==> src/rtl/bnn_pkg.sv <==
// rtl/bnn_pkg.sv - shared constants, FSM encoding and signed max helper for the BNN pooling path
package bnn_pkg;

  localparam int CONV2_OUT_W = 24;
  localparam int CONV2_OUT_H = 24;
  localparam int POOL_OUT_N  = (CONV2_OUT_W / 2) * (CONV2_OUT_H / 2);
  localparam int CONV2_SUM_W = 5;

  // Wide enough for any sample width; callers sign-extend in and truncate out.
  localparam int SMAX_W = 16;

  typedef enum logic [1:0] {
    ST_IDLE = 2'd0,
    ST_RUN  = 2'd1,
    ST_DONE = 2'd2
  } pool_state_e;

  function automatic logic signed [SMAX_W-1:0] smax(
    input logic signed [SMAX_W-1:0] a,
    input logic signed [SMAX_W-1:0] b
  );
    return (a > b) ? a : b;
  endfunction

endpackage

==> src/rtl/pool_linebuf.sv <==
// rtl/pool_linebuf.sv - half-row buffer of horizontal pair maxima, cleared to the most-negative sample
module pool_linebuf #(
  parameter int DEPTH  = 12,
  parameter int DATA_W = 5,
  parameter int AW     = 4
) (
  input  logic                     clk,
  input  logic                     rstn,
  input  logic                     clr,
  input  logic                     we,
  input  logic [AW-1:0]            waddr,
  input  logic signed [DATA_W-1:0] wdata,
  input  logic [AW-1:0]            raddr,
  output logic signed [DATA_W-1:0] rdata
);

  localparam logic signed [DATA_W-1:0] S_MIN = {1'b1, {(DATA_W-1){1'b0}}};

  logic signed [DATA_W-1:0] mem_q [DEPTH];
  logic signed [DATA_W-1:0] mem_d [DEPTH];

  always_comb begin
    for (int i = 0; i < DEPTH; i++) begin
      mem_d[i] = mem_q[i];
      if (clr) begin
        mem_d[i] = S_MIN;
      end else if (we && (waddr == AW'(i))) begin
        mem_d[i] = wdata;
      end
    end
  end

  always_ff @(posedge clk or negedge rstn) begin
    if (!rstn) begin
      for (int i = 0; i < DEPTH; i++) begin
        mem_q[i] <= S_MIN;
      end
    end else begin
      for (int i = 0; i < DEPTH; i++) begin
        mem_q[i] <= mem_d[i];
      end
    end
  end

  assign rdata = mem_q[raddr];

endmodule

==> src/rtl/binary_maxpool.sv <==
// rtl/binary_maxpool.sv - 2x2 stride-2 max pool + binarize of the conv2 map, streamed in raster order
// Optional MAXPOOL_RAW_OUT_EN adds pool_max, the signed window maximum.
module binary_maxpool
  import bnn_pkg::*;
#(
  parameter int IN_W   = CONV2_OUT_W,
  parameter int IN_H   = CONV2_OUT_H,
  parameter int DATA_W = CONV2_SUM_W
) (
  input  logic                     clk,
  input  logic                     rstn,
  input  logic                     frame_start,
  input  logic signed [DATA_W-1:0] din,
  input  logic                     din_valid,
  output logic                     pool_bit,
  output logic                     pool_valid,
  output logic [7:0]               pool_idx,
  output logic                     pool_done,
`ifdef MAXPOOL_RAW_OUT_EN
  output logic signed [DATA_W-1:0] pool_max,
`endif
  output logic                     overrun
);

  localparam int OUT_N  = (IN_W / 2) * (IN_H / 2);
  localparam int HALF_W = IN_W / 2;
  localparam int CW     = $clog2(IN_W);
  localparam int RW     = $clog2(IN_H);
  localparam int LAW    = CW - 1;
  localparam logic signed [DATA_W-1:0] S_MIN = {1'b1, {(DATA_W-1){1'b0}}};

  pool_state_e state_q, state_d;
  logic [CW-1:0] col_q, col_d;
  logic [RW-1:0] row_q, row_d;
  logic signed [DATA_W-1:0] pair_q, pair_d;
  logic pool_bit_q, pool_bit_d;
  logic pool_valid_q, pool_valid_d;
  logic [7:0] pool_idx_q, pool_idx_d;
  logic pool_done_q, pool_done_d;
  logic overrun_q, overrun_d;
  logic signed [DATA_W-1:0] pool_max_q, pool_max_d;

  logic signed [DATA_W-1:0] pair_max;
  logic signed [DATA_W-1:0] quad;
  logic signed [DATA_W-1:0] lb_rdata;
  logic lb_we;
  logic lb_clr;
  logic last_col;
  logic last_px;
  logic [7:0] idx_calc;

  pool_linebuf #(
    .DEPTH  (HALF_W),
    .DATA_W (DATA_W),
    .AW     (LAW)
  ) u_linebuf (
    .clk   (clk),
    .rstn  (rstn),
    .clr   (lb_clr),
    .we    (lb_we),
    .waddr (col_q[CW-1:1]),
    .wdata (pair_max),
    .raddr (col_q[CW-1:1]),
    .rdata (lb_rdata)
  );

  always_comb begin
    pair_max = DATA_W'(smax(SMAX_W'(pair_q), SMAX_W'(din)));
    quad     = DATA_W'(smax(SMAX_W'(pair_max), SMAX_W'(lb_rdata)));
    last_col = (col_q == CW'(IN_W - 1));
    last_px  = last_col && (row_q == RW'(IN_H - 1));
    idx_calc = 8'((int'(row_q) >> 1) * HALF_W + (int'(col_q) >> 1));
  end

  always_comb begin
    state_d      = state_q;
    col_d        = col_q;
    row_d        = row_q;
    pair_d       = pair_q;
    pool_bit_d   = pool_bit_q;
    pool_valid_d = 1'b0;
    pool_idx_d   = pool_idx_q;
    pool_done_d  = 1'b0;
    overrun_d    = overrun_q;
    pool_max_d   = pool_max_q;
    lb_we        = 1'b0;
    lb_clr       = 1'b0;

    // frame_start outranks any sample presented in the same cycle.
    if (frame_start) begin
      state_d   = ST_RUN;
      col_d     = '0;
      row_d     = '0;
      pair_d    = S_MIN;
      overrun_d = 1'b0;
      lb_clr    = 1'b1;
    end else begin
      case (state_q)
        ST_RUN: begin
          if (din_valid) begin
            if (!col_q[0]) begin
              pair_d = din;
            end else if (!row_q[0]) begin
              lb_we = 1'b1;
            end else begin
              pool_valid_d = 1'b1;
              pool_bit_d   = ~quad[DATA_W-1];
              pool_max_d   = quad;
              pool_idx_d   = idx_calc;
              pool_done_d  = (idx_calc == 8'(OUT_N - 1));
            end
            if (last_px) begin
              state_d = ST_DONE;
            end else if (last_col) begin
              col_d = '0;
              row_d = row_q + 1'b1;
            end else begin
              col_d = col_q + 1'b1;
            end
          end
        end
        ST_DONE: begin
          if (din_valid) begin
            overrun_d = 1'b1;
          end
        end
        default: begin
        end
      endcase
    end
  end

  always_ff @(posedge clk or negedge rstn) begin
    if (!rstn) begin
      state_q      <= ST_IDLE;
      col_q        <= '0;
      row_q        <= '0;
      pair_q       <= S_MIN;
      pool_bit_q   <= 1'b0;
      pool_valid_q <= 1'b0;
      pool_idx_q   <= '0;
      pool_done_q  <= 1'b0;
      overrun_q    <= 1'b0;
      pool_max_q   <= '0;
    end else begin
      state_q      <= state_d;
      col_q        <= col_d;
      row_q        <= row_d;
      pair_q       <= pair_d;
      pool_bit_q   <= pool_bit_d;
      pool_valid_q <= pool_valid_d;
      pool_idx_q   <= pool_idx_d;
      pool_done_q  <= pool_done_d;
      overrun_q    <= overrun_d;
      pool_max_q   <= pool_max_d;
    end
  end

  assign pool_bit   = pool_bit_q;
  assign pool_valid = pool_valid_q;
  assign pool_idx   = pool_idx_q;
  assign pool_done  = pool_done_q;
  assign overrun    = overrun_q;

`ifdef MAXPOOL_RAW_OUT_EN
  assign pool_max = pool_max_q;
`else
  logic unused_max;
  assign unused_max = ^pool_max_q;
`endif

endmodule

==> config.mk <==
export PLATFORM = asap7
export DESIGN_NAME = binary_maxpool
export DESIGN_NICKNAME = d
export VERILOG_FILES = /design/src/rtl/bnn_pkg.sv /design/src/rtl/pool_linebuf.sv /design/src/rtl/binary_maxpool.sv
export SDC_FILE = /design/constraint.sdc
export NUM_CORES = 1
export LEC_CHECK = 0
export BUFFER_PORTS_ARGS = -buffer_cell BUFx2_ASAP7_75t_R
export CORE_MARGIN = 1
export CORE_UTILIZATION = 30
export CORNER = WC
export CTS_CLUSTER_DIAMETER = 5
export DETAILED_ROUTE_END_ITERATION = 10
export PLACE_DENSITY = 0.46
export SETUP_SLACK_MARGIN = 20.0
export SKIP_LAST_GASP = 1
export SLEW_MARGIN = 30
export SYNTH_ARGS = -nofsm -noshare
export SYNTH_HDL_FRONTEND = slang
export SYNTH_SLANG_ARGS = --single-unit
==> constraint.sdc <==
# times in ps, capacitances in fF
create_clock -name clk -period 770 [get_ports clk]
set_input_delay 77 -clock clk [delete_from_list [all_inputs] [get_ports clk]]
set_output_delay 77 -clock clk [all_outputs]
set_load 1 [all_outputs]
==> flow_metrics.tcl, run 1 <==
set metrics [dict create \
    io_pins 21 \
    final_layout_size_suffix_gt1_frac 0.253 \
    synth_flop_cell "DFFASRHQNx1" \
    ir_drop_mv 0.919 \
    placed_area_um2 36.6 \
    path_depth 7 \
    async_flop_share 1.00 \
    first_global_vias 1990 \
    syn-cell-area_um2 32.7 \
    gp_congestion 0.514 \
    start_util 0.307 \
    status "complete, no violations" \
    synth_cells 243 \
    worst-r2r-cell-count 7 \
    grt_max_degree 21 \
    cts_tree "done" \
    reg2reg_from "row_q[1]$_DFFE_PN0P_" \
    post-route-min-period_ps 531 \
    place_inst 360 \
    p_leak_nw 407 \
    cts_buffers 5 \
    avgRoutedWirePerCell_um 1.65 \
    ys.warnings.count 1 \
    cts_sinks 37 \
    seq_area_frac_synth 0.429 \
    grt_pass1_wl_mm 1.00 \
    fin_area_um2 37.3 \
    cp-endpoint "pool_idx[6]$_DFFE_PN0P_" \
    placementRows 38 \
    grt_overflow 0 \
    fin_tns_setup_ps 0 \
    ctsHoldBuffers 0 \
    hp-class "input port to asynchronous set/reset pin" \
    r2r-end "pool_idx[6]$_DFFE_PN0P_" \
    cp-start-kind "flop" \
    nets 301 \
    crit_fanout 11 \
    drtAntennaViolNets 0 \
    cts_setup_buffers 0 \
    setup_violations 0 \
    tightest_slew_ps 172 \
    vias 2215 \
    path_class "flop to flop" \
    maxSlewHeadroom 0.463 \
    insertedDiodeCount 0 \
    max_stage_delay_ps 151 \
    skew_ps 8.20 \
    clock_path_buffers 2 \
    htreeDepth 2 \
    p_total_mw 0.0655 \
    drv_slew 0 \
    rsz0062_at_grt "false" \
    port_buffers 16 \
    drcViolationCount 0 \
    cts.clk_slew.worst_paths_ps 59 \
    die_w_um 12.4 \
    maxCapViolCount 0 \
    cellPowerDensity_nw_per_um2 1750 \
    dpl.hpwl_um 439 \
    hold_slack_ps 2.77 \
    crit_chain "XNOR2x2 -> FAx1 -> INVx1 -> OR3x1 -> AO21x1 -> OA211x2 -> AOI21x1" \
    fp.dieArea_um2 155 \
    viasPerCell 6.02 \
    critical-path-top-delay-family "flip-flops" \
    area_delta_synth_final_pct 14.2 \
    drt_iter0_drc 64 \
    required_ps 824 \
    critPathLaunch "row_q[1]$_DFFE_PN0P_" \
    cts_resized 0 \
    clock_latency_ps 81 \
    routed_wl_um 607 \
    first_pass_iters 4 \
    avgSynthCellArea_um2 0.134 \
    grt_usage 0.0510 \
    arrival_ps 584 \
    yosysUniqueCellTypes 32 \
    die_y_um 12.4 \
    synth_seq_cells 37 \
    rrSetupSlack_ps 239 \
    max_freq_mhz 1880 \
    hold_viol 0 \
    core_area_um2 106 \
    cts-root-buf "BUFx2" \
    critPathCaptureType "flop" \
    post-route-period-util 0.689 \
    finalNonFillerCells 368 \
    path_buf_inv 1 \
    slowest_stage "DFFASRHQNx1" \
]
-- through the flow --
stage                     utilization  setup WS [ps]
after floorplan                     -            279
after global placement          0.342            243
after detailed placement        0.344            241
after CTS                       0.351            237
after global routing            0.351            216
final                           0.351            239
-- layout by cell type (no fill, tap or decap) --
master,count
INVx1,43
DFFASRHQNx1,37
TIEHIx1,37
BUFx2,22
OR3x1,20
OA21x2,18
AND3x1,17
AO21x1,15
NAND2x1,10
OA211x2,8
AND2x2,8
NOR2x1,6
AOI21x1,6
AND5x1,6
OAI21x1,5
AND4x1,4
XNOR2x1,4
OR4x1,3
XNOR2x2,3
INVx2,2
XOR2x2,2
OR5x1,2
OR2x2,2
INVx3,2
AND5x2,1
NAND2x2,1
NOR3x1,1
AND2x4,1
MAJx2,1
AOI211x1,1
FAx1,1
BUFx10,1
BUFx3,1
BUFx6f,1
-- report_power, final --
part	internal (mW)	switching (mW)
clock network	0.0104	0.0159
registers	0.0309	0.000565
logic	0.00244	0.00490
-- cell families (layout without fill, tap and decap cells) --
kind of cell	after synthesis	in the layout	share of synthesized area
XOR/XNOR	9	9	0.0460
buffers and inverters	59	72	0.102
AND/OR/NAND/NOR	82	82	0.242
flip-flops	37	37	0.429
AO/OA/AOI/OAI	53	53	0.170
adder cells (fa/ha/maj)	2	2	0.0103
other	1	37	0.00134
-- metal layers --
metal | part of all wire | vias to the layer above | wire, um | GRT usage
M2 | 0.47 | 1267 | 285 | 0.132
M4 | 0.061 | 13 | 37 | 0.0150
M1 | - | 859 | - | -
M3 | 0.45 | 74 | 274 | 0.0925
M6 | 0.0016 | 0 | 1 | 0
M7 | 0 | - | 0 | 0
M5 | 0.015 | 2 | 9 | 0.0112
-- flip-flops by register name, indices dropped and copies added, names as in the netlist --
| signal | count |
|---|---|
| pool_valid | 1 |
| pair_q | 1 |
| col_q | 5 |
| pool_bit | 1 |
| row_q | 5 |
| overrun | 1 |
| pool_idx | 8 |
| u_linebuf.mem_q | 12 |
| state_q | 2 |
| pool_done | 1 |
-- synthesized netlist by cell type (2+ instances only) --
master	count	area, um2
BUFx6f	4	0.583
XOR2x2	2	0.321
OA21x2	18	1.84
INVx2	2	0.117
OR5x1	2	0.233
OR2x2	2	0.175
AND4x1	4	0.408
OA211x2	8	0.933
INVx1	43	1.88
AND2x2	8	0.700
XNOR2x2	3	0.481
AO21x1	15	1.31
AND3x1	17	1.49
OR3x1	20	1.75
XNOR2x1	4	0.700
OAI21x1	5	0.583
NAND2x1	10	0.875
OR4x1	3	0.306
AOI21x1	6	0.700
NOR2x1	6	0.525
DFFASRHQNx1	37	14.0
BUFx2	9	0.656
AND5x1	6	0.700
-- area by class of cell --
class / instances / area [um2]
multi-input combinational: 146 / 15.3
clock buffer: 6 / 0.569
sequential: 37 / 14.0
tap: 76 / 2.22
fill: 547 / 69.1
timing repair buffer: 19 / 1.47
inverter: 45 / 2.00
tie: 37 / 1.62
clock inverter: 2 / 0.146
-- worst register-to-register path, stage by stage, from the launching register on --
cell and delay, ps:
DFFASRHQNx1 151, XNOR2x2 83, FAx1 62, INVx1 51
OR3x1 51, AO21x1 32, OA211x2 54, AOI21x1 19
-- worst min path at each step --
| stage | to | startpoint | slack (ps) |
|---|---|---|---|
| 2_1_floorplan | pair_q[4]$_DFFE_PN1P_ | rstn | 34 |
| 3_3_place_gp | pool_idx[6]$_DFFE_PN0P_ | pool_idx[6]$_DFFE_PN0P_ | 84 |
| 3_5_place_dp | pool_idx[6]$_DFFE_PN0P_ | pool_idx[6]$_DFFE_PN0P_ | 84 |
| 4_1_cts | pool_idx[7]$_DFFE_PN0P_ | rstn | 3 |
| 5_1_grt | pool_idx[7]$_DFFE_PN0P_ | rstn | 1 |
| 6_report | pool_idx[7]$_DFFE_PN0P_ | rstn | 3 |
Power figures use the tool's default switching activity.
==> run 2, diff against run 1 <==
- clock period: 770 -> 509 ps (I/O delays scaled with it)
==> flow_metrics.tcl, run 2 (same netlist as run 1, synthesis figures left out) <==
set metrics [dict create \
    status "complete, no violations" \
    rrSetupSlack_ps 63 \
    top_layer "M5" \
    routed_wl_um 643 \
    avgRoutedWirePerCell_um 1.70 \
    clock_latency_ps 80 \
    drv_slew 0 \
    route.m4.wl_um 33 \
    layout.area.seq_um2 14.0 \
    wl_m2_um 299 \
    cts-root-buf "BUFx2" \
    vias 2243 \
    first_pass_iters 3 \
    cts.clk_slew.worst_paths_ps 59 \
    max_stage_delay_ps 123 \
    r2r-end "col_q[4]$_DFFE_PN0P_" \
    viasPerCell 5.92 \
    gp_congestion 0.526 \
    postLayoutCoreUtil 0.360 \
    min_from "frame_start" \
    fp.dieArea_um2 155 \
    die_w_um 12.4 \
    final_cell_mix "INVx1 (43), DFFASRHQNx1 (37), TIEHIx1 (37), BUFx2 (34), OR3x1 (20)" \
    hold_path_end "col_q[1]$_DFFE_PN0P_" \
    multi_input_area_um2 15.3 \
    grt_usage 0.0529 \
    drt_iter0_drc 26 \
    cp-start-kind "flop" \
    cts_tree "done" \
    rsz0062_at_grt "false" \
    drcViolationCount 0 \
    final_common_cell "INVx1" \
    skew_ps 10.8 \
    cellPowerDensity_nw_per_um2 2560 \
    maxCapViolCount 0 \
    cpMostUsedCell "OR3x1" \
    path_class "flop to flop" \
    cts_sinks 37 \
    hold_viol 0 \
    insertedDiodeCount 0 \
    grt_pass1_wl_mm 1.03 \
    nets 313 \
    worst-r2r-cell-count 6 \
    fin_tns_setup_ps 0 \
    grt_max_degree 19 \
    final_layout_size_suffix_gt1_frac 0.281 \
    tightest_slew_ps 128 \
    first_global_vias 2072 \
    clock_path_buffers 2 \
    grt_overflow 0 \
    area_delta_synth_final_pct 17.2 \
    cts_buffers 5 \
    critPathCaptureType "flop" \
    port_buffers 16 \
    dpl.hpwl_um 468 \
    die_y_um 12.4 \
    max_freq_mhz 2240 \
    arrival_ps 501 \
    largest_reg_flops 12 \
    maxSlewHeadroom 0.601 \
    p_leak_nw 424 \
    reg2reg_from "row_q[1]$_DFFE_PN0P_" \
    htreeDepth 2 \
    route.m3.wl_um 299 \
    required_ps 564 \
    drtAntennaViolNets 0 \
    start_util 0.307 \
    io_pins 21 \
    post-route-period-util 0.876 \
    fillers 552 \
    ir_drop_mv 0.948 \
    post-route-min-period_ps 446 \
    placementRows 38 \
    top_register "u_linebuf.mem_q" \
    slowest_stage "DFFASRHQNx1" \
    setup_violations 0 \
    hp-class "input port to flop" \
    core_area_um2 106 \
    holdPathStages 4 \
    crit_chain "BUFx2 -> OR3x1 -> OR3x1 -> OA211x2 -> NOR2x1 -> OA21x2" \
    crit_fanout 8 \
    p_total_mw 0.0981 \
]
==> run 2: cell count changes in the layout (fill, tap and decap cells not counted), sizes merged <==
cell,before,now
INV,47,46
BUF,25,37
==> run 2: critical path, delay by kind of cell, from the launching register on <==
family / cells / cell delay (ps)
AOI/OAI and AO/OA: 2 / 102
buffers and inverters: 1 / 57
DFF: 1 / 123
and+or+nand+nor: 3 / 139
==> run 2: what timing repair did <==
| action | CTS | global route |
|---|---|---|
| hold endpoints to repair | 6 | 11 |
| hold buffers | 2 | 1 |
| resized for setup | 0 | 0 |
| setup buffers | 0 | 0 |
==> run 2: per-stage QoR <==
step	instance area, um2	cells	hold WS (ps)	setup WS, ps
final	38.3	379	18.1	63.2
after detailed placement	37.4	369	53.5	67.7
after floorplan	34.3	279	8.06	20.7
after global routing	38.3	379	14.7	46.0
after CTS	38.2	378	2.67	64.8
after global placement	37.0	367	84.1	70.1
==> run 2: layer usage <==
metal  track usage  vias up
M7               0        -
M2           0.134     1290
M3          0.0987       60
M5          0.0122        0
M1               -      884
M4          0.0150        9
M6               0        0
==> run 2: layout make-up <==
class | count | area share
multi-input cells | 146 | 0.399
flip-flops and latches | 37 | 0.366
repair buffers | 31 | 0.0659
well taps | 76 | 0.0579
inverters | 45 | 0.0522
tie cells | 37 | 0.0423
clock buffers | 6 | 0.0148
clock inverters | 1 | 0.00190
==> run 2: where the power goes <==
part | internal [mW] | switching, mW | total, mW
logic | 0.00466 | 0.00785 | 0.0128
registers | 0.0468 | 0.000709 | 0.0476
clock network | 0.0150 | 0.0227 | 0.0377
==> run 2: worst max path at each step <==
stage,startpoint,to,slack [ps],cells after the start
after global routing,col_q[0]$_DFFE_PN0P_,pool_bit$_DFFE_PN0P_,46,6
after global placement,row_q[1]$_DFFE_PN0P_,pool_idx[6]$_DFFE_PN0P_,70,7
after CTS,col_q[0]$_DFFE_PN0P_,pool_bit$_DFFE_PN0P_,65,6
final,row_q[1]$_DFFE_PN0P_,col_q[4]$_DFFE_PN0P_,63,6
after floorplan,col_q[3]$_DFFE_PN0P_,pool_idx[6]$_DFFE_PN0P_,21,8
after detailed placement,row_q[1]$_DFFE_PN0P_,pool_idx[6]$_DFFE_PN0P_,68,7
==> run 3, diff against run 2 <==
- GPL_TIMING_DRIVEN: unset -> 0
- REMOVE_ABC_BUFFERS: unset -> 1
==> flow_metrics.tcl, run 3 (same netlist as run 1, synthesis figures left out) <==
set metrics [dict create \
    grt_max_degree 38 \
    die_y_um 12.4 \
    maxCapViolCount 0 \
    combPwrFrac 0.116 \
    clkPwrFrac 0.405 \
    area_delta_synth_final_pct 16.9 \
    start_util 0.307 \
    seqPwrFrac 0.478 \
    route.m3.wl_um 300 \
    slowest_stage "DFFASRHQNx1" \
    clock_path_buffers 2 \
    final_cell_mix "INVx1 (43), DFFASRHQNx1 (37), TIEHIx1 (37), BUFx2 (30), OR3x1 (20)" \
    final_common_cell "INVx1" \
    finalNonFillerCells 380 \
    switching_power_mw 0.0330 \
    post-route-min-period_ps 477 \
    insertedDiodeCount 0 \
    crit_chain "XNOR2x2 -> FAx1 -> INVx1 -> OR3x1 -> AO21x1 -> OA211x2 -> AOI21x1" \
    drt_iter0_drc 23 \
    cp-start-kind "flop" \
    cts_resized 0 \
    rsz0062_at_grt "false" \
    skew_ps 10.9 \
    cellPowerDensity_nw_per_um2 2610 \
    final_layout_size_suffix_gt1_frac 0.283 \
    maxSlewHeadroom 0.384 \
    crit_fanout 4 \
    fillers 560 \
    htreeDepth 2 \
    nets 313 \
    avgRoutedWirePerCell_um 1.69 \
    hold_viol 0 \
    clock_latency_ps 85 \
    gp_congestion 0.507 \
    path_class "flop to flop" \
    route.m4.wl_um 34 \
    hp-class "input port to asynchronous set/reset pin" \
    max_freq_mhz 2100 \
    fin_tns_setup_ps 0 \
    arrival_ps 530 \
    critPathLaunch "row_q[1]$_DFFE_PN0P_" \
    switching_share 0.331 \
    grt_usage 0.0531 \
    top_register "u_linebuf.mem_q" \
    placementRows 38 \
    reg2reg_from "row_q[1]$_DFFE_PN0P_" \
    drcViolationCount 0 \
    port_buffers 16 \
    cts_sinks 37 \
    post-route-period-util 0.937 \
    fin_area_um2 38.2 \
    place_inst 360 \
    critPathCaptureType "flop" \
    cts_buffers 5 \
    fin_ws_ps 32.1 \
    required_ps 562 \
    cts-root-buf "BUFx2" \
    routed_wl_um 641 \
    fp.dieArea_um2 155 \
    core_area_um2 106 \
    wl_m2_um 287 \
    p_leak_nw 427 \
    io_pins 21 \
    first_global_vias 2029 \
    setup_violations 0 \
    dp_slack_ps -17.0 \
    die_w_um 12.4 \
    critical-path-top-delay-family "flip-flops" \
    drv_slew 0 \
    grt_pass1_wl_mm 1.02 \
    placed_area_um2 36.6 \
    tightest_slew_ps 197 \
    ir_drop_mv 1.02 \
    largest_reg_flops 12 \
    cts.clk_slew.worst_paths_ps 64 \
    status "complete, no violations" \
    path_buf_inv 1 \
    max_stage_delay_ps 118 \
    grt_overflow 0 \
    vias 2290 \
    drtAntennaViolNets 0 \
    internal_power_mw 0.0662 \
    viasPerCell 6.03 \
    dpl.hpwl_um 437 \
    cts_tree "done" \
    first_pass_iters 4 \
]
==> run 3: changes by cell type in the layout (fill, tap and decap cells not counted), sizes merged <==
cell	before	now
INV	46	47
==> run 3: worst register-to-register path, stage by stage, from the launching register on <==
cell and delay, ps:
DFFASRHQNx1 118, XNOR2x2 69, FAx1 56, INVx1 47, OR3x1 51, AO21x1 31, OA211x2 54, AOI21x1 19
==> run 3: what timing repair did <==
item                                   in CTS  in global routing
pin swaps                                   1                  2
setup endpoints to repair                   4                  2
endpoints found under the hold margin      24                  0
hold buffers                                1                  0
setup buffers                               8                  3
gates cloned                                0                  0
==> run 3: per-layer routing <==
metal  global-route usage  vias up  share of wire
M7                      0        -              0
M6                      0        0              0
M5                 0.0185        0          0.028
M4                 0.0147       16          0.053
M3                  0.101       74           0.47
M2                  0.127     1316           0.45
M1                      -      884              -
==> run 3: path summary, 6_finish.rpt <==
kind / end / slack, ps / depth (start not counted)
worst max-delay path: pool_idx[6]$_DFFE_PN0P_ / 32 / 7
worst min-delay path: row_q[2]$_DFFE_PN0P_ / 9 / 2
worst max register to register: pool_idx[6]$_DFFE_PN0P_ / 32 / 7
worst min register to register: pool_idx[6]$_DFFE_PN0P_ / 83 / 1
max in group asynchronous: u_linebuf.mem_q[39]$_DFFE_PN1P_ / 396 / 2
min in group clk: state_q[1]$_DFFE_PN0P_ / 12 / 2
==> run 3: final cells by class <==
| cell class | count | area, um2 | share of cell area |
|---|---|---|---|
| multi-input combinational | 146 | 15.3 | 0.400 |
| sequential | 37 | 14.0 | 0.367 |
| timing repair buffer | 31 | 2.35 | 0.0615 |
| tap | 76 | 2.22 | 0.0580 |
| inverter | 45 | 2.00 | 0.0523 |
| tie | 37 | 1.62 | 0.0424 |
| clock buffer | 6 | 0.569 | 0.0149 |
| clock inverter | 2 | 0.146 | 0.00382 |
==> run 3: power by group through the flow <==
stage | Sequential [mW] | Clock, mW | Combinational [mW]
CTS | 0.0477 | 0.0417 | 0.0116
finish | 0.0477 | 0.0404 | 0.0116
floorplan | 0.0493 | 0 | 0.00745
global route | 0.0478 | 0.0432 | 0.0124
detailed placement | 0.0493 | 0 | 0.0115
global placement | 0.0495 | 0 | 0.0111
==> run 3: stage by stage <==
step           utilization  hold slack (ps)  total power, mW
6_report             0.359             9.03           0.0997
3_5_place_dp         0.344             85.4           0.0608
2_1_floorplan            -             8.06           0.0567
3_3_place_gp         0.341             84.2           0.0606
5_1_grt              0.359             7.13            0.103
4_1_cts              0.357             8.54            0.101
